The PDK used here is IHP SG13G2 with a modified .lib file: the timing, capacitance and power values were changed, while the .lef, .gds and wire RC files are unchanged. All results below are for the modified .lib, and differ from what the original PDK gives.

<file path="src/rtl/valet_cam_lot.sv">
// CAM parking lot: stores (tag, ticket) pairs and serves park, retrieve,
// query and flush requests with a one-cycle registered response.
//
// Ports:
//   clk, rst (async, active-low)
//   req_valid/req_ready, req_op, req_tag, req_data : request channel
//   rsp_valid/rsp_ready, rsp_status, rsp_index, rsp_data : response channel
//   count, full, empty : registered occupancy
module valet_cam_lot #(
    parameter int TAG_WIDTH  = 16,
    parameter int DEPTH      = 8,
    parameter int DATA_WIDTH = 8
) (
    input  logic                       clk,
    input  logic                       rst,
    input  logic                       req_valid,
    output logic                       req_ready,
    input  logic [1:0]                 req_op,
    input  logic [TAG_WIDTH-1:0]       req_tag,
    input  logic [DATA_WIDTH-1:0]      req_data,
    output logic                       rsp_valid,
    input  logic                       rsp_ready,
    output logic [1:0]                 rsp_status,
    output logic [$clog2(DEPTH)-1:0]   rsp_index,
    output logic [DATA_WIDTH-1:0]      rsp_data,
    output logic [$clog2(DEPTH+1)-1:0] count,
    output logic                       full,
    output logic                       empty
);

    localparam int IW = $clog2(DEPTH);
    localparam int CW = $clog2(DEPTH+1);

    typedef enum logic [1:0] {
        OP_QUERY    = 2'b00,
        OP_PARK     = 2'b01,
        OP_RETRIEVE = 2'b10,
        OP_FLUSH    = 2'b11
    } op_e;

    typedef enum logic [1:0] {
        ST_OK   = 2'b00,
        ST_MISS = 2'b01,
        ST_FULL = 2'b10,
        ST_DUP  = 2'b11
    } status_e;

    logic [DEPTH-1:0]      valid_q, valid_d;
    logic [TAG_WIDTH-1:0]  tag_q  [DEPTH];
    logic [TAG_WIDTH-1:0]  tag_d  [DEPTH];
    logic [DATA_WIDTH-1:0] data_q [DEPTH];
    logic [DATA_WIDTH-1:0] data_d [DEPTH];

    logic                  rsp_valid_q, rsp_valid_d;
    logic [1:0]            rsp_status_q, rsp_status_d;
    logic [IW-1:0]         rsp_index_q, rsp_index_d;
    logic [DATA_WIDTH-1:0] rsp_data_q, rsp_data_d;
    logic [CW-1:0]         count_q, count_d;
    logic                  full_q, full_d;
    logic                  empty_q, empty_d;

    logic                  hit;
    logic [IW-1:0]         hit_idx;
    logic [IW-1:0]         free_idx;
    logic                  accept;

    // Descending scan so the lowest matching / free index is the one kept.
    always_comb begin
        hit      = 1'b0;
        hit_idx  = '0;
        free_idx = '0;
        for (int i = DEPTH-1; i >= 0; i--) begin
            if (valid_q[i] && tag_q[i] == req_tag) begin
                hit     = 1'b1;
                hit_idx = IW'(i);
            end
            if (!valid_q[i]) begin
                free_idx = IW'(i);
            end
        end
    end

    assign req_ready = !rsp_valid_q || rsp_ready;
    assign accept    = req_valid && req_ready;

    always_comb begin
        valid_d      = valid_q;
        tag_d        = tag_q;
        data_d       = data_q;
        rsp_valid_d  = rsp_valid_q;
        rsp_status_d = rsp_status_q;
        rsp_index_d  = rsp_index_q;
        rsp_data_d   = rsp_data_q;
        count_d      = count_q;

        if (rsp_valid_q && rsp_ready) begin
            rsp_valid_d = 1'b0;
        end

        if (accept) begin
            rsp_valid_d  = 1'b1;
            rsp_status_d = ST_OK;
            rsp_index_d  = '0;
            rsp_data_d   = '0;
            unique case (op_e'(req_op))
                OP_PARK: begin
                    if (hit) begin
                        rsp_status_d = ST_DUP;
                        rsp_index_d  = hit_idx;
                    end else if (full_q) begin
                        rsp_status_d = ST_FULL;
                    end else begin
                        valid_d[free_idx] = 1'b1;
                        tag_d[free_idx]   = req_tag;
                        data_d[free_idx]  = req_data;
                        rsp_index_d       = free_idx;
                        count_d           = count_q + CW'(1);
                    end
                end
                OP_RETRIEVE, OP_QUERY: begin
                    if (hit) begin
                        rsp_index_d = hit_idx;
                        rsp_data_d  = data_q[hit_idx];
                        if (op_e'(req_op) == OP_RETRIEVE) begin
                            valid_d[hit_idx] = 1'b0;
                            if (count_q != '0) begin
                                count_d = count_q - CW'(1);
                            end
                        end
                    end else begin
                        rsp_status_d = ST_MISS;
                    end
                end
                OP_FLUSH: begin
                    valid_d = '0;
                    count_d = '0;
                end
                default: ;
            endcase
        end

        full_d  = (count_d == CW'(DEPTH));
        empty_d = (count_d == '0);
    end

    always_ff @(posedge clk or negedge rst) begin
        if (!rst) begin
            valid_q      <= '0;
            rsp_valid_q  <= 1'b0;
            rsp_status_q <= '0;
            rsp_index_q  <= '0;
            rsp_data_q   <= '0;
            count_q      <= '0;
            full_q       <= 1'b0;
            empty_q      <= 1'b1;
        end else begin
            valid_q      <= valid_d;
            rsp_valid_q  <= rsp_valid_d;
            rsp_status_q <= rsp_status_d;
            rsp_index_q  <= rsp_index_d;
            rsp_data_q   <= rsp_data_d;
            count_q      <= count_d;
            full_q       <= full_d;
            empty_q      <= empty_d;
        end
    end

    // Tag/data contents need no reset; only the valid bits qualify them.
    always_ff @(posedge clk) begin
        tag_q  <= tag_d;
        data_q <= data_d;
    end

    assign rsp_valid  = rsp_valid_q;
    assign rsp_status = rsp_status_q;
    assign rsp_index  = rsp_index_q;
    assign rsp_data   = rsp_data_q;
    assign count      = count_q;
    assign full       = full_q;
    assign empty      = empty_q;

endmodule

</file>
<file path="config.mk">
export PLATFORM = ihp-sg13g2
export DESIGN_NAME = valet_cam_lot
export DESIGN_NICKNAME = d
export VERILOG_FILES = /design/src/rtl/valet_cam_lot.sv
export SDC_FILE = /design/constraint.sdc
export NUM_CORES = 1
export LEC_CHECK = 0
export BUFFER_PORTS_ARGS = -buffer_cell sg13g2_buf_4
export CAP_MARGIN = 40
export CORE_MARGIN = 18
export CORE_UTILIZATION = 55
export DETAILED_ROUTE_END_ITERATION = 7
export LIB_FILES = /design/modified/sg13g2_stdcell_typ_1p20V_25C.lib
export MAX_ROUTING_LAYER = Metal4
export PLACE_DENSITY = 0.81
export SYNTH_ARGS = -nofsm -noshare
export SYNTH_HDL_FRONTEND = slang
export SYNTH_SLANG_ARGS = --single-unit
</file>
<file path="constraint.sdc">
create_clock -name clk -period 2.9 [get_ports clk]
set_clock_uncertainty 0.2 [all_clocks]
set_input_delay 0.145 -clock clk [delete_from_list [all_inputs] [get_ports clk]]
set_output_delay 0.145 -clock clk [all_outputs]
set_load 0.05 [all_outputs]
</file>
<file path="ihp-sg13g2_excerpts/config.mk">
# Excerpt of ihp-sg13g2/config.mk
# The design's config.mk overrides what is set with ?=.
export DONT_USE_CELLS += \
sg13g2_lgcp_1 \
sg13g2_sighold \
sg13g2_slgcp_1 \
sg13g2_dfrbp_2
export IO_PLACER_V ?= Metal2
export IO_PLACER_H ?= Metal3
export MIN_ROUTING_LAYER    ?= Metal2
export MAX_ROUTING_LAYER    ?= Metal5
</file>
<file path="ihp-sg13g2_excerpts/tech.lef">
# Excerpt of ihp-sg13g2/lef/sg13g2_tech.lef
LAYER Metal1
  TYPE ROUTING ;
  DIRECTION HORIZONTAL ;
  PITCH 0.42 ;
  WIDTH 0.16 ;
END Metal1
LAYER Metal2
  TYPE ROUTING ;
  DIRECTION VERTICAL ;
  PITCH 0.48 ;
  WIDTH 0.20 ;
END Metal2
LAYER Metal3
  TYPE ROUTING ;
  DIRECTION HORIZONTAL ;
  PITCH 0.42 ;
  WIDTH 0.20 ;
END Metal3
LAYER Metal4
  TYPE ROUTING ;
  DIRECTION VERTICAL ;
  PITCH 0.48 ;
  WIDTH 0.20 ;
END Metal4
LAYER Metal5
  TYPE ROUTING ;
  DIRECTION HORIZONTAL ;
  PITCH 0.42 ;
  WIDTH 0.20 ;
END Metal5
# Excerpt of ihp-sg13g2/lef/sg13g2_stdcell.lef
SITE CoreSite
  CLASS CORE ;
  SIZE 0.48 BY 3.78 ;
END CoreSite
</file>
<file path="ihp-sg13g2_excerpts/setRC.tcl">
# Excerpt of ihp-sg13g2/setRC.tcl
# kohm/um and pF/um, for estimates until the routed wires are extracted.
set_layer_rc -layer Metal2 -resistance 2.53519E-03 -capacitance 1.69121E-04
set_layer_rc -layer Metal3 -resistance 1.54329E-03 -capacitance 1.82832E-04
set_layer_rc -layer Metal4 -resistance 6.31424E-04 -capacitance 1.66454E-04
set_layer_rc -layer Metal5 -resistance 6.84051E-04 -capacitance 8.57431E-05
set_wire_rc -signal -resistance 2.07259E-03 -capacitance 1.73072E-04
set_wire_rc -clock -resistance 2.48603E-03 -capacitance 1.44812E-04
</file>
<file path="ihp-sg13g2_excerpts/modified/cells.lib">
/* modified .lib (not the original values) */
/* An excerpt, not the whole library; the values are the modified ones that the flow read. It holds,
   for a selection of cell families, the type with the most total area after synthesis of run 1. It
   also covers part of the worst setup path after layout of run 1. Delay tables are given for some
   arcs of that path, cut to the rows and columns near its slews and loads. Of an arc's conditions,
   only those that set its delay on the path are kept. Further tables are examples, with their first
   few index points only. Other cells, attributes and tables are omitted. */
/* /design/modified/sg13g2_stdcell_typ_1p20V_25C.lib (modified) */
library (sg13g2_stdcell_typ_1p20V_25C) {
  delay_model : table_lookup;
  capacitive_load_unit (1,pf);
  leakage_power_unit : "1pW";
  time_unit : "1ns";
  voltage_unit : "1V";
  input_threshold_pct_fall : 50;
  input_threshold_pct_rise : 50;
  nom_voltage : 1.2;
  output_threshold_pct_fall : 50;
  output_threshold_pct_rise : 50;
  slew_lower_threshold_pct_fall : 20;
  slew_lower_threshold_pct_rise : 20;
  slew_upper_threshold_pct_fall : 80;
  slew_upper_threshold_pct_rise : 80;
  power_lut_template (POWER_7x7ds1) {
    variable_1 : input_transition_time;
    variable_2 : total_output_net_capacitance;
  }
  lu_table_template (TIMING_DELAY_7x7ds1) {
    variable_1 : input_net_transition;
    variable_2 : total_output_net_capacitance;
  }
  power_lut_template (passive_POWER_7x1ds1) {
    variable_1 : input_transition_time;
  }
  cell (sg13g2_a21oi_1) {
    area : 9.072;
    cell_leakage_power : 278.179;
    pin (Y) {
      direction : "output";
      function : "!((A1*A2)+B1)";
    }
    pin (A1) {
      direction : "input";
      capacitance : 0.00440032;
    }
    pin (A2) {
      direction : "input";
      capacitance : 0.00445226;
    }
    pin (B1) {
      direction : "input";
      capacitance : 0.0042023;
    }
  }
  cell (sg13g2_a221oi_1) {
    area : 14.5152;
    pin (Y) {
      direction : "output";
      function : "!((A1*A2)+(B1*B2)+C1)";
      timing () {
        related_pin : "B1";
        timing_sense : negative_unate;
        timing_type : combinational;
        when : "(A1 * !A2 * B2 * !C1)";
        cell_fall (TIMING_DELAY_7x7ds1) {
          index_1 ("0.0966, 0.174");
          index_2 ("0.001, 0.0234, 0.039, 0.0648");
          values ( \
            "0.0880481, 0.208468, 0.282428, 0.403567", \
            "0.110933, 0.251051, 0.328838, 0.451372" \
          );
        }
      }
    }
    pin (A1) {
      direction : "input";
      capacitance : 0.00433116;
    }
    pin (A2) {
      direction : "input";
      capacitance : 0.00438361;
    }
    pin (B1) {
      direction : "input";
      capacitance : 0.00426981;
    }
    pin (B2) {
      direction : "input";
      capacitance : 0.00441006;
    }
    pin (C1) {
      direction : "input";
      capacitance : 0.00416961;
    }
  }
  cell (sg13g2_and2_1) {
    area : 9.072;
    cell_leakage_power : 317.879;
    pin (X) {
      direction : "output";
      function : "(A*B)";
      timing () {
        related_pin : "A";
        timing_sense : positive_unate;
        timing_type : combinational;
        cell_rise (TIMING_DELAY_7x7ds1) {
          index_1 ("0.0186, 0.0966, 0.174");
          index_2 ("0.001, 0.0234");
          values ( \
            "0.0583418, 0.118872", \
            "0.0866687, 0.148056", \
            "0.105258, 0.167372" \
          );
        }
      }
    }
    pin (A) {
      direction : "input";
      capacitance : 0.00284767;
    }
    pin (B) {
      direction : "input";
      capacitance : 0.00284045;
    }
  }
  cell (sg13g2_buf_4) {
    area : 14.5152;
    pin (X) {
      direction : "output";
      function : "A";
      timing () {
        related_pin : "A";
        timing_sense : positive_unate;
        timing_type : combinational;
        cell_rise (TIMING_DELAY_7x7ds1) {
          index_1 ("0.0186, 0.0966");
          index_2 ("0.001, 0.0936");
          values ( \
            "0.0623592, 0.128895", \
            "0.0990546, 0.166632" \
          );
        }
      }
    }
    pin (A) {
      direction : "input";
      capacitance : 0.0044796;
    }
  }
  cell (sg13g2_buf_8) {
    area : 23.5872;
    cell_leakage_power : 983.62;
    pin (X) {
      direction : "output";
      function : "A";
    }
    pin (A) {
      direction : "input";
      capacitance : 0.0103646;
    }
  }
  cell (sg13g2_dfrbpq_1) {
    area : 48.9888;
    cell_leakage_power : 872.982;
    pin (Q) {
      direction : "output";
      function : "IQ";
      timing () {
        related_pin : "CLK";
        timing_sense : non_unate;
        timing_type : rising_edge;
        cell_rise (TIMING_DELAY_7x7ds1) {
          index_1 ("0.0186, 0.0966");
          index_2 ("0.001, 0.0234, 0.039");
          values ( \
            "0.175069, 0.248143, 0.296657", \
            "0.217149, 0.290866, 0.33951" \
          );
        }
      }
    }
    pin (CLK) {
      direction : "input";
      capacitance : 0.00340671;
      internal_power () {
        rise_power (passive_POWER_7x1ds1) {
          index_1 ("0.0186, 0.0966");
          values ( \
            "0.0119305, 0.0115133" \
          );
        }
      }
    }
    pin (D) {
      direction : "input";
      capacitance : 0.00174613;
    }
    pin (RESET_B) {
      direction : "input";
      capacitance : 0.00625659;
    }
    ff (IQ,IQN) {
      clear : "RESET_B'";
      clocked_on : "CLK";
      next_state : "D";
    }
  }
  cell (sg13g2_dlygate4sd3_1) {
    area : 16.3296;
    pin (X) {
      direction : "output";
      function : "A";
      timing () {
        related_pin : "A";
        timing_sense : positive_unate;
        timing_type : combinational;
        cell_rise (TIMING_DELAY_7x7ds1) {
          index_1 ("0.0186, 0.0966");
          index_2 ("0.001, 0.0234, 0.039");
          values ( \
            "0.303645, 0.3722, 0.411662", \
            "0.339389, 0.407978, 0.447368" \
          );
        }
      }
    }
    pin (A) {
      direction : "input";
      capacitance : 0.00181712;
    }
  }
  cell (sg13g2_inv_1) {
    area : 5.4432;
    cell_leakage_power : 132.307;
    pin (Y) {
      direction : "output";
      function : "!(A)";
      timing () {
        related_pin : "A";
        timing_sense : negative_unate;
        timing_type : combinational;
        cell_rise (TIMING_DELAY_7x7ds1) {
          index_1 ("0.0186, 0.0966");
          index_2 ("0.001, 0.0234, 0.039");
          values ( \
            "0.0203591, 0.0840479, 0.126856", \
            "0.0394351, 0.126105, 0.170619" \
          );
        }
      }
    }
    pin (A) {
      direction : "input";
      capacitance : 0.00398576;
    }
  }
  cell (sg13g2_mux2_1) {
    area : 18.144;
    cell_leakage_power : 450.8;
    pin (X) {
      direction : "output";
      function : "(!S*A0)+(S*A1)";
      timing () {
        related_pin : "A0";
        timing_sense : positive_unate;
        timing_type : combinational;
        cell_rise (TIMING_DELAY_7x7ds1) {
          index_1 ("0.0186, 0.0966");
          index_2 ("0.001, 0.0234");
          values ( \
            "0.0660981, 0.125182", \
            "0.0958103, 0.155173" \
          );
        }
      }
      internal_power () {
        related_pin : "S";
        rise_power (POWER_7x7ds1) {
          index_1 ("0.0186, 0.0966");
          index_2 ("0.001, 0.0234, 0.039");
          values ( \
            "0.00989368, 0.0103085, 0.0103385", \
            "0.00979412, 0.0101879, 0.0102516" \
          );
        }
      }
    }
    pin (A0) {
      direction : "input";
      capacitance : 0.00397619;
    }
    pin (A1) {
      direction : "input";
      capacitance : 0.00412499;
    }
    pin (S) {
      direction : "input";
      capacitance : 0.00722194;
    }
  }
  cell (sg13g2_nand3_1) {
    area : 9.072;
    pin (Y) {
      direction : "output";
      function : "!(A*B*C)";
      timing () {
        related_pin : "C";
        timing_sense : negative_unate;
        timing_type : combinational;
        cell_fall (TIMING_DELAY_7x7ds1) {
          index_1 ("0.0186, 0.0966, 0.174");
          index_2 ("0.001, 0.0234, 0.039");
          values ( \
            "0.0451494, 0.152085, 0.2255", \
            "0.0654854, 0.176773, 0.250581", \
            "0.0789123, 0.197645, 0.272425" \
          );
        }
      }
    }
    pin (A) {
      direction : "input";
      capacitance : 0.00311015;
    }
    pin (B) {
      direction : "input";
      capacitance : 0.00325025;
    }
    pin (C) {
      direction : "input";
      capacitance : 0.0032175;
    }
  }
  cell (sg13g2_nand4_1) {
    area : 10.8864;
    cell_leakage_power : 140.105;
    pin (Y) {
      direction : "output";
      function : "!(A*B*C*D)";
    }
    pin (A) {
      direction : "input";
      capacitance : 0.00310071;
    }
    pin (B) {
      direction : "input";
      capacitance : 0.00325117;
    }
    pin (C) {
      direction : "input";
      capacitance : 0.0032714;
    }
    pin (D) {
      direction : "input";
      capacitance : 0.00323929;
    }
  }
  cell (sg13g2_nor2_1) {
    area : 7.2576;
    cell_leakage_power : 135.165;
    pin (Y) {
      direction : "output";
      function : "!(A+B)";
    }
    pin (A) {
      direction : "input";
      capacitance : 0.00334475;
    }
    pin (B) {
      direction : "input";
      capacitance : 0.00321097;
    }
  }
  cell (sg13g2_nor2b_1) {
    area : 9.072;
    pin (Y) {
      direction : "output";
      function : "!(A+!B_N)";
      timing () {
        related_pin : "A";
        timing_sense : negative_unate;
        timing_type : combinational;
        cell_rise (TIMING_DELAY_7x7ds1) {
          index_1 ("0.0186, 0.0966, 0.174");
          index_2 ("0.001, 0.0234, 0.039");
          values ( \
            "0.0413267, 0.196663, 0.30216", \
            "0.0681573, 0.237931, 0.343562", \
            "0.0826211, 0.277058, 0.384356" \
          );
        }
      }
    }
    pin (A) {
      direction : "input";
      capacitance : 0.00321583;
    }
    pin (B_N) {
      direction : "input";
      capacitance : 0.00249252;
    }
  }
  cell (sg13g2_o21ai_1) {
    area : 9.072;
    cell_leakage_power : 170.964;
    pin (Y) {
      direction : "output";
      function : "!((A1+A2)*B1)";
      timing () {
        related_pin : "A2";
        timing_sense : negative_unate;
        timing_type : combinational;
        cell_rise (TIMING_DELAY_7x7ds1) {
          index_1 ("0.0966, 0.174, 0.3294");
          index_2 ("0.001, 0.0234");
          values ( \
            "0.0773497, 0.221753", \
            "0.095517, 0.25238", \
            "0.121727, 0.309313" \
          );
        }
      }
    }
    pin (A1) {
      direction : "input";
      capacitance : 0.00448416;
    }
    pin (A2) {
      direction : "input";
      capacitance : 0.004443;
    }
    pin (B1) {
      direction : "input";
      capacitance : 0.00426881;
    }
  }
  cell (sg13g2_or4_1) {
    area : 14.5152;
    cell_leakage_power : 341.3;
    pin (X) {
      direction : "output";
      function : "(A+B+C+D)";
      timing () {
        related_pin : "A";
        timing_sense : positive_unate;
        timing_type : combinational;
        cell_rise (TIMING_DELAY_7x7ds1) {
          index_1 ("0.0186, 0.0966, 0.174");
          index_2 ("0.001, 0.0234, 0.039");
          values ( \
            "0.058093, 0.117984, 0.155983", \
            "0.0951418, 0.154901, 0.192913", \
            "0.120743, 0.181565, 0.219438" \
          );
        }
      }
    }
    pin (A) {
      direction : "input";
      capacitance : 0.00315718;
    }
    pin (B) {
      direction : "input";
      capacitance : 0.00304652;
    }
    pin (C) {
      direction : "input";
      capacitance : 0.00300656;
    }
    pin (D) {
      direction : "input";
      capacitance : 0.00290639;
    }
  }
  cell (sg13g2_tiehi) {
    area : 7.2576;
    cell_leakage_power : 74.9053;
    pin (L_HI) {
      direction : "output";
      function : "1";
    }
  }
  cell (sg13g2_xnor2_1) {
    area : 14.5152;
    cell_leakage_power : 370.057;
    pin (Y) {
      direction : "output";
      function : "!(A^B)";
      timing () {
        related_pin : "A";
        timing_sense : non_unate;
        timing_type : combinational;
        cell_rise (TIMING_DELAY_7x7ds1) {
          index_1 ("0.0186, 0.0966");
          index_2 ("0.001, 0.0234");
          values ( \
            "0.0500444, 0.171502", \
            "0.0753828, 0.201096" \
          );
        }
      }
      internal_power () {
        related_pin : "B";
        rise_power (POWER_7x7ds1) {
          index_1 ("0.0186, 0.0966");
          index_2 ("0.001, 0.0234, 0.039");
          values ( \
            "0.0143979, 0.0143381, 0.0140114", \
            "0.0137876, 0.014073, 0.0140036" \
          );
        }
      }
    }
    pin (A) {
      direction : "input";
      capacitance : 0.00618397;
    }
    pin (B) {
      direction : "input";
      capacitance : 0.00559714;
    }
  }
}
</file>
Results with the modified .lib:
# == Use of the excerpt's cells after synthesis of run 1 ==
# synth_cell_usage
cell_type,count,area_um2
dfrbpq_1,220,10777.5
mux2_1,202,3665.1
xnor2_1,120,1741.8
nand4_1,48,522.5
buf_8,20,471.7
buf_4,24,348.4
nand3_1,33,299.4
a21oi_1,29,263.1
nor2_1,36,261.3
o21ai_1,28,254.0
and2_1,16,145.2
a221oi_1,8,116.1
inv_1,21,114.3
nor2b_1,11,99.8
or4_1,4,58.1
tiehi,1,7.3
other types (19),207,1984.0
all cells,1028,21129.6

# == Cell delays on the worst setup path of the routed design of run 1 ==
# Loads are pin plus wire capacitance. Wire resistance can move a delay away from a plain table lookup.
# layout_launch
path_type,input to register
input_arrival_ns,0.1450
# layout_path_arcs
cell_type,arc,edges,wire_delay_in_ns,input_slew_ns,load_pF,cell_delay_ns
dlygate4sd3_1,A -> X,rise -> rise,0.0000,0.0000,0.0051,0.3076
buf_4,A -> X,rise -> rise,0.0000,0.0367,0.0587,0.1117
buf_1,A -> X,rise -> rise,0.0016,0.0644,0.0566,0.2002
buf_2,A -> X,rise -> rise,0.0007,0.2068,0.0364,0.1595
xnor2_1,A -> Y,rise -> rise,0.0014,0.0765,0.0085,0.1107
nand3_1,C -> Y,rise -> fall,0.0001,0.0941,0.0051,0.0853
nor3_1,A -> Y,fall -> rise,0.0000,0.0680,0.0208,0.3157
nand2_1,A -> Y,rise -> fall,0.0005,0.3383,0.0166,0.1627
nor2b_1,A -> Y,fall -> rise,0.0002,0.1318,0.0066,0.1199
a221oi_1,B1 -> Y,rise -> fall,0.0001,0.1028,0.0270,0.2284
buf_1,A -> X,fall -> fall,0.0009,0.2451,0.0163,0.1397
nor2b_1,A -> Y,fall -> rise,0.0002,0.0559,0.0186,0.1815
a22oi_1,B1 -> Y,rise -> fall,0.0001,0.1985,0.0104,0.1558
o21ai_1,A2 -> Y,fall -> rise,0.0002,0.1157,0.0074,0.1238
a21o_1,B1 -> X,rise -> rise,0.0001,0.1022,0.0042,0.1118
# layout_capture
t_arrival_ns,2.6653
t_required_ns,2.8434
path_slack_ns,0.1781

Results with the modified .lib:
==> flow_summary.yaml, run 1 <==
cts:
  cts_buffers: 33
  clk_pin_slew_ns: 0.02
  cts_tree: "built"
  clk_latency_ns: 0.28
  cts_buffer_depth: 3
  post-cts-setup-buffers: 0
  cts.sinks: 220
  cts_root_buf: "buf_8"
  h-tree-depth: 2
sta:
  slew_viol_final: 0
  drv_fanout: 0
  fmax_mhz: 367
  relSlewSlack: 0.819
  period_needed_ns: 2.72
  setup_viol: 0
  hold_violations: 0
  worst_pin_slew_ns: 0.453
  rsz0062_at_grt: "no"
  finalSetupTns_ns: 0
  finalCritPeriodShare: 0.939
floorplan:
  fp.coreArea_um2: 37700
  die_width_um: 232
  pin_count: 51
  placementRows: 51
  start_util: 0.561
  die-height_um: 232
  fp.dieArea_um2: 53800
  nWellTaps: 0
drt:
  final_antenna_net_count: 0
  drt_iter0_markers: 388
  routed_via_density: 6.07
  drc: 0
  routedWlPerCell_um: 29.7
  num_vias: 8098
  routed_wl_um: 39600
  drtPass1Iterations: 4
power_and_ir_drop:
  max-vdd-ir-drop_v: 0.0111
  power.density_nw_per_um2: 445
  p_leak_nw: 1390
placed_design:
  dpl.hpwl_um: 30700
  routabilityCongestion: 0.612
  port_buffers: 50
worst_setup_path:
  cp_slowest_cell: "nor3_1"
  worstPathRequired_ns: 2.84
  path_delay_family: "buffers and inverters"
  worstPathBufferInverterCount: 5
  cp-start-kind: "input pin"
  cp_cell_sequence: "dlygate4sd3_1 > buf_4 > buf_1 > buf_2 > xnor2_1 > nand3_1 > nor3_1 > nand2_1 > nor2b_1 > a221oi_1 > buf_1 > nor2b_1 > a22oi_1 > o21ai_1 > a21o_1"
  cp_max_fo: 8
  critPathArrivalTime_ns: 2.67
  end_kind: "flip-flop"
  critPathKind: "in2reg"
  max_stage_delay_ns: 0.32
logic_synthesis:
  synth_top_cell_area_share: 0.510
  yosysSeqAreaShare: 0.510
  syn_inst: 1028
  synth_seq_cells: 220
  ys_types: 35
  syn_area_um2: 21100
  synth_area_per_cell_um2: 20.6
  synth_top_area_cell: "dfrbpq_1"
  synth_area_leaders: "dfrbpq_1, mux2_1, xnor2_1"
  synth_warnings: 1
finish:
  final_util: 0.655
  antenna_cells: 0
  drive_above_1_share: 0.0907
  layout.nets: 1365
  syn_to_final_growth_pct: 16.8
grt:
  antenna_found_initial: 0
  first_global_vias: 8641
  grt_pass1_wl_um: 60600
  grt_usage: 0.134
  overflow: 0
  grt_max_degree: 9
run:
  cap_violations: 0
hold_path:
  hold_path.class: "in2reg"
status:
  status: "finished clean"
[tightest hold or removal path, cell delays in order]
cell and delay (ns):
buf_4 0.07, nor2_1 0.12, a21oi_1 0.08, nor2_1 0.04
[report_power, final]
group | total, mW | internal (mW) | switching [mW]
Sequential | 5.72 | 5.39 | 0.325
Combinational | 1.58 | 0.888 | 0.692
Clock | 3.67 | 2.69 | 0.984
Total | 11.0 | 8.97 | 2.00
[cell usage after synthesis]
| cell | instances |
|---|---|
| buf_2 | 16 |
| a21oi_1 | 29 |
| a221oi_1 | 8 |
| nor4_1 | 7 |
| nor2b_1 | 11 |
| or3_1 | 3 |
| and2_1 | 16 |
| and4_1 | 2 |
| nand4_1 | 48 |
| or4_1 | 4 |
| buf_4 | 24 |
| nor2_1 | 36 |
| nor3_1 | 15 |
| buf_1 | 29 |
| a22oi_1 | 24 |
| o21ai_1 | 28 |
| nand3b_1 | 1 |
| nor3_2 | 4 |
| nand3_1 | 33 |
| nand2b_1 | 10 |
| and3_2 | 2 |
| nand2_1 | 59 |
| dfrbpq_1 | 220 |
| xnor2_1 | 120 |
| inv_1 | 21 |
| a21o_1 | 6 |
| tiehi | 1 |
| buf_8 | 20 |
| xor2_1 | 10 |
| or2_1 | 4 |
| nor4_2 | 3 |
| nor2_2 | 4 |
| nand2_2 | 1 |
| and3_1 | 7 |
| mux2_1 | 202 |
[cell type report]
type / count / area [um^2]
fillers: 1737 / 13000
repair buffers: 170 / 1940
tie cells: 192 / 1390
multi-input cells: 697 / 9060
clock buffers: 33 / 1390
inverters: 21 / 114
flip-flops and latches: 220 / 10800
clock inverters: 1 / 10.9
[layout by cell type (no fill, tap or decap), types with 11 or more instances in the layout]
cell type,Yosys,routed
a21oi_1,29,29
a22oi_1,24,24
and2_1,16,16
buf_1,29,70
buf_16,0,28
buf_2,16,17
buf_4,24,53
dfrbpq_1,220,220
dlygate4sd3_1,0,28
inv_1,21,21
mux2_1,202,202
nand2_1,59,59
nand3_1,33,33
nand4_1,48,48
nor2_1,36,35
nor2b_1,11,11
nor3_1,15,15
o21ai_1,28,28
tiehi,1,192
xnor2_1,120,120
[timing repair]
| action | CTS | global route |
|---|---|---|
| gates resized for setup | 0 | 1 |
| endpoints found under the setup margin | 0 | 2 |
| hold endpoints to repair | 128 | 0 |
| hold buffers | 28 | 0 |
[path summary, 6_finish.rpt]
| check | startpoint | endpoint | slack, ns | depth (start not counted) |
|---|---|---|---|---|
| worst min-delay path | req_op[1] | valid_q[6] | 0.03 | 4 |
| max in group asynchronous | rst | rsp_data[0] | 1.98 | 3 |
| worst max-delay path | req_tag[6] | rsp_data[5] | 0.18 | 15 |
| worst min register to register | rsp_status[0] | rsp_status[0] | 0.11 | 2 |
| worst max register to register | tag_q[54] | rsp_data[5] | 0.38 | 11 |
| min in group asynchronous | rst | rsp_status[0] | 0.21 | 2 |
[through the flow]
stage,instances,worst slack [ns],hold WS [ns],total power [mW],instance area (um^2)
after CTS,1334,0.170,0.0114,11.0,24700
final,1334,0.178,0.0329,11.0,24700
after global routing,1334,0.0562,0.0413,11.2,24700
after floorplan,1219,0.866,0.0344,6.87,22500
after detailed placement,1272,0.216,0.0964,7.26,22800
after global placement,1272,0.274,0.0954,7.22,22800
[state kept, by name, summed over array words and instances (netlist names)]
name        flops
data_q         64
empty           1
valid_q         8
rsp_data        8
rsp_index       3
rsp_status      2
count           4
tag_q         128
full            1
rsp_valid       1
[per-layer routing]
layer / global-route usage / wire [um] / share of wire
Metal2: 0.226 / 19600 / 0.49
Metal5: - / 0 / 0
Metal4: 0.00379 / 1500 / 0.038
Metal3: 0.163 / 18500 / 0.47
[cell families (layout without fill, tap and decap cells)]
logic type,Yosys count,count (layout),synth area share
AOI/OAI and AO/OA,95,95,0.0459
xor gates and xnor gates,130,130,0.0893
buffers and inverters,110,225,0.0611
DFF,220,220,0.510
muxes,202,202,0.173
other,1,192,0.000343
and+or+nand+nor,270,270,0.120
(Power assumes the default switching activity.)
==> run 2: changes to the inputs <==
- clock period: 2.9 -> 3.5 ns (I/O delays scaled with it)
Results with the modified .lib:
==> flow_summary.yaml, run 2 (synthesis results as in run 1) <==
status:
  status: "finished clean"
worst_setup_path:
  r2r_start: "tag_q[110]"
  startpoint: "req_tag[8]"
  critPathArrivalTime_ns: 2.86
  worstPathRequired_ns: 3.44
  end_kind: "flip-flop"
  cp-start-kind: "input pin"
  critPathKind: "in2reg"
  cp_max_fo: 8
grt:
  grt_usage: 0.132
  grt_pass1_wl_um: 60000
  first_global_vias: 8550
  grt_max_degree: 9
  antenna_found_initial: 0
  overflow: 0
sta:
  finalSetupTns_ns: 0
  finalCritPeriodShare: 0.833
  relSlewSlack: 0.781
  rsz0062_at_grt: "no"
  period_needed_ns: 2.92
  fmax_mhz: 343
  setup_viol: 0
  hold_violations: 0
  slew_viol_final: 0
  setup_slack_ns: 0.584
  drv_fanout: 0
  worst_pin_slew_ns: 0.550
finish:
  drive_above_1_share: 0.0798
  fin_cells: 1315
  layout_commonest_cell: "dfrbpq_1"
  final_util: 0.649
  regMostFlops: "tag_q"
  largestRegisters: "tag_q x128, data_q x64"
  syn_to_final_growth_pct: 15.7
  fillers: 1730
  layout.nets: 1346
  stdcell_area_um2: 24500
  antenna_cells: 0
  final_cell_mix: "dfrbpq_1, mux2_1, tiehi"
  largest_reg_flops: 128
cts:
  clk_pin_slew_ns: 0.02
  clk_latency_ns: 0.28
  cts_root_buf: "buf_8"
  cts_buffers: 33
  post_cts_resized: 0
  cts_buffer_depth: 3
  cts.sinks: 220
  cts_tree: "built"
  h-tree-depth: 2
floorplan:
  placementRows: 51
  die-height_um: 232
  nWellTaps: 0
  pin_count: 51
  start_util: 0.561
  die_width_um: 232
  fp.dieArea_um2: 53800
  fp.coreArea_um2: 37700
drt:
  drt_iter0_markers: 369
  drc: 0
  num_vias: 8042
  routed_wl_um: 38700
  routedWlPerCell_um: 29.4
  drtPass1Iterations: 4
  final_antenna_net_count: 0
  routed_via_density: 6.12
placed_design:
  dp_slack_ns: 0.663
  post-place-cells: 1254
  placed_area_um2: 22600
  port_buffers: 50
  routabilityCongestion: 0.614
  dpl.hpwl_um: 30100
hold_path:
  worstHoldStart: "req_tag[5]"
  hold_path.class: "in2reg"
power_and_ir_drop:
  p_int_mw: 7.43
  power_frac_seq: 0.524
  max-vdd-ir-drop_v: 0.00506
  sw_frac_of_total: 0.179
  p_clk_frac: 0.336
  power.density_nw_per_um2: 370
  power_frac_comb: 0.140
  power.switching_mw: 1.62
  p_leak_nw: 1400
run:
  cap_violations: 0
run 2: changes by cell type in the layout (fill, tap and decap cells not counted), sizes merged:
cell / before / now
buf: 175 / 157
dlygate4sd3: 28 / 27
run 2: final cells by class:
cell class	instances	area (um^2)	share of cell area
tie cells	192	1390	0.0570
flip-flops and latches	220	10800	0.441
clock buffers	33	1390	0.0568
inverters	21	114	0.00467
repair buffers	151	1720	0.0702
multi-input cells	697	9060	0.370
clock inverters	1	10.9	0.000445
run 2: timing repair:
item,in CTS,in global routing
endpoints found under the hold margin,107,0
setup buffers,0,0
hold buffers,27,0
run 2: power groups by stage:
stage               clock network (mW)  logic [mW]  registers [mW]
finish                            3.04        1.27            4.74
global route                      3.14        1.36            4.78
CTS                               3.05        1.26            4.74
detailed placement                   0        1.22            4.77
global placement                     0        1.19            4.75
floorplan                            0       0.976            4.72
run 2: path summary, 6_finish.rpt:
path,end,slack (ns),cells past startpoint
min in group asynchronous,rsp_index[0],0.24,2
max in group asynchronous,rsp_data[5],2.55,3
min,tag_q[21],0.05,3
min reg2reg,rsp_status[0],0.11,2
max,tag_q[109],0.58,14
max reg2reg,tag_q[109],0.90,11
run 2: per-stage QoR:
| step | hold WS (ns) | power [mW] |
|---|---|---|
| after floorplan | 0.0644 | 5.70 |
| after detailed placement | 0.102 | 5.98 |
| after global placement | 0.0974 | 5.94 |
| after global routing | 0.0197 | 9.28 |
| after CTS | 0.0183 | 9.05 |
| final | 0.0459 | 9.05 |
run 2: routing by layer:
layer,wire length (um),global-route usage,part of all wire
Metal2,19900,0.228,0.51
Metal3,17800,0.158,0.46
Metal4,1010,0.00186,0.026
Metal5,0,-,0
run 2: critical path: stages:
cell	delay, ns
dlygate4sd3_1	0.31
buf_4	0.11
buf_1	0.21
xnor2_1	0.14
nand4_1	0.06
nor3_1	0.09
a22oi_1	0.28
nand4_1	0.28
nor2_2	0.23
nand2_2	0.15
nor2_2	0.13
nand2_1	0.26
buf_1	0.27
mux2_1	0.17
==> run 3: changes to the inputs <==
- clock period: 3.5 -> 2.8 ns (I/O delays scaled with it)
Results with the modified .lib:
==> flow_summary.yaml, run 3 (synthesis results as in run 1) <==
cts:
  cts_tree: "built"
  cts_buffer_depth: 3
  post-cts-setup-buffers: 0
  cts_buffers: 33
  cts_root_buf: "buf_8"
  h-tree-depth: 2
  clk_latency_ns: 0.28
  cts.sinks: 220
  clk_pin_slew_ns: 0.02
sta:
  fmax_mhz: 380
  relSlewSlack: 0.821
  drv_fanout: 0
  slew_viol_final: 0
  finalCritPeriodShare: 0.939
  worst_pin_slew_ns: 0.450
  hold_violations: 0
  period_needed_ns: 2.63
  finalSetupTns_ns: 0
  setup_viol: 0
  rsz0062_at_grt: "no"
power_and_ir_drop:
  p_int_mw: 9.30
  p_total_mw: 11.3
  power.density_nw_per_um2: 459
  p_leak_nw: 1380
  sw_frac_of_total: 0.180
  p_clk_frac: 0.335
  max-vdd-ir-drop_v: 0.0120
  power.switching_mw: 2.05
  power_frac_seq: 0.522
  power_frac_comb: 0.143
drt:
  drc: 0
  routedWlPerCell_um: 29.5
  final_antenna_net_count: 0
  routed_via_density: 6.17
  drt_iter0_markers: 418
  routed_wl_um: 39300
  num_vias: 8220
  drtPass1Iterations: 4
floorplan:
  die_width_um: 232
  fp.coreArea_um2: 37700
  start_util: 0.561
  pin_count: 51
  placementRows: 51
  fp.dieArea_um2: 53800
  nWellTaps: 0
  die-height_um: 232
grt:
  first_global_vias: 8577
  antenna_found_initial: 0
  grt_max_degree: 9
  grt_usage: 0.132
  grt_pass1_wl_um: 60400
  overflow: 0
run:
  cap_violations: 0
status:
  status: "finished clean"
worst_setup_path:
  end_kind: "flip-flop"
  cp_max_fo: 8
  r2r_start: "tag_q[32]"
  r2r-end: "valid_q[7]"
  cp-start-kind: "input pin"
  ff2ff_path_depth: 11
  startpoint: "req_tag[12]"
  cp-endpoint: "rsp_data[3]"
  critPathArrivalTime_ns: 2.57
  critPathKind: "in2reg"
  r2r_slack_ns: 0.40
  worstPathRequired_ns: 2.75
placed_design:
  post-place-cells: 1271
  port_buffers: 50
  placed_area_um2: 22900
  routabilityCongestion: 0.625
  dpl.hpwl_um: 30100
finish:
  fillers: 1755
  final_cell_mix: "dfrbpq_1, mux2_1, tiehi"
  stdcell_area_um2: 24700
  regMostFlops: "tag_q"
  fin_cells: 1333
  largestRegisters: "tag_q x128, data_q x64"
  layout_commonest_cell: "dfrbpq_1"
  drive_above_1_share: 0.0938
  layout.nets: 1364
  largest_reg_flops: 128
  antenna_cells: 0
  syn_to_final_growth_pct: 17.0
hold_path:
  hold_path.class: "in2reg"
[run 3: cell count changes in the layout (fill, tap and decap cells not counted)]
cell,delta
buf_2,+11
buf_4,+5
buf_8,+4
buf_1,-3
dlygate4sd3_1,+1
[run 3: worst min-delay path by stage]
stage	from	end	slack, ns	cells past startpoint
after floorplan	req_valid	rsp_valid	0.03	1
after global placement	req_valid	rsp_valid	0.09	2
after detailed placement	req_valid	rsp_valid	0.09	2
after CTS	req_op[1]	rsp_index[1]	0.03	4
after global routing	req_op[1]	rsp_index[1]	0.04	4
final	req_op[1]	rsp_index[1]	0.06	4
[run 3: per-layer routing]
layer,vias to the layer above,routed length (um),share of wire,track usage
Metal5,-,0,0,-
Metal4,0,1390,0.035,0.00202
Metal3,215,18400,0.47,0.162
Metal2,3832,19500,0.50,0.224
Metal1,4173,-,-,-
[run 3: power groups by stage]
stage / logic (mW) / clock network (mW) / registers, mW
finish: 1.62 / 3.80 / 5.92
global route: 1.73 / 3.92 / 5.98
CTS: 1.61 / 3.81 / 5.93
detailed placement: 1.55 / 0 / 5.96
global placement: 1.53 / 0 / 5.94
floorplan: 1.22 / 0 / 5.90
[run 3: critical path, cell delays in order]
cell and delay (ns):
dlygate4sd3_1 0.31, buf_4 0.11, buf_2 0.15, xnor2_1 0.21, nand4_1 0.12, nor3_1 0.25
nand2_1 0.16, and2_1 0.10, a221oi_1 0.37, buf_8 0.17, buf_1 0.10, mux2_1 0.15
and2_1 0.07, o21ai_1 0.09, nand3_1 0.06
[run 3: through the flow]
stage,hold slack (ns),setup WS (ns),utilization
CTS,0.0317,0.222,0.656
global route,0.0426,0.0595,0.656
floorplan,0.0294,0.771,-
detailed placement,0.0929,0.258,0.607
finish,0.0550,0.171,0.656
global placement,0.0908,0.259,0.607
[run 3: repair_timing]
item / in CTS / in global routing
hold buffers: 28 / 0
hold endpoints to repair: 131 / 0
gates resized for setup: 0 / 0
[run 3: layout make-up]
class / count / area (um^2) / area share
clock buffer: 33 / 1390 / 0.0562
clock inverter: 1 / 10.9 / 0.000440
inverter: 21 / 114 / 0.00462
multi-input combinational: 697 / 9060 / 0.366
sequential: 220 / 10800 / 0.436
tie: 192 / 1390 / 0.0564
timing repair buffer: 169 / 1980 / 0.0800
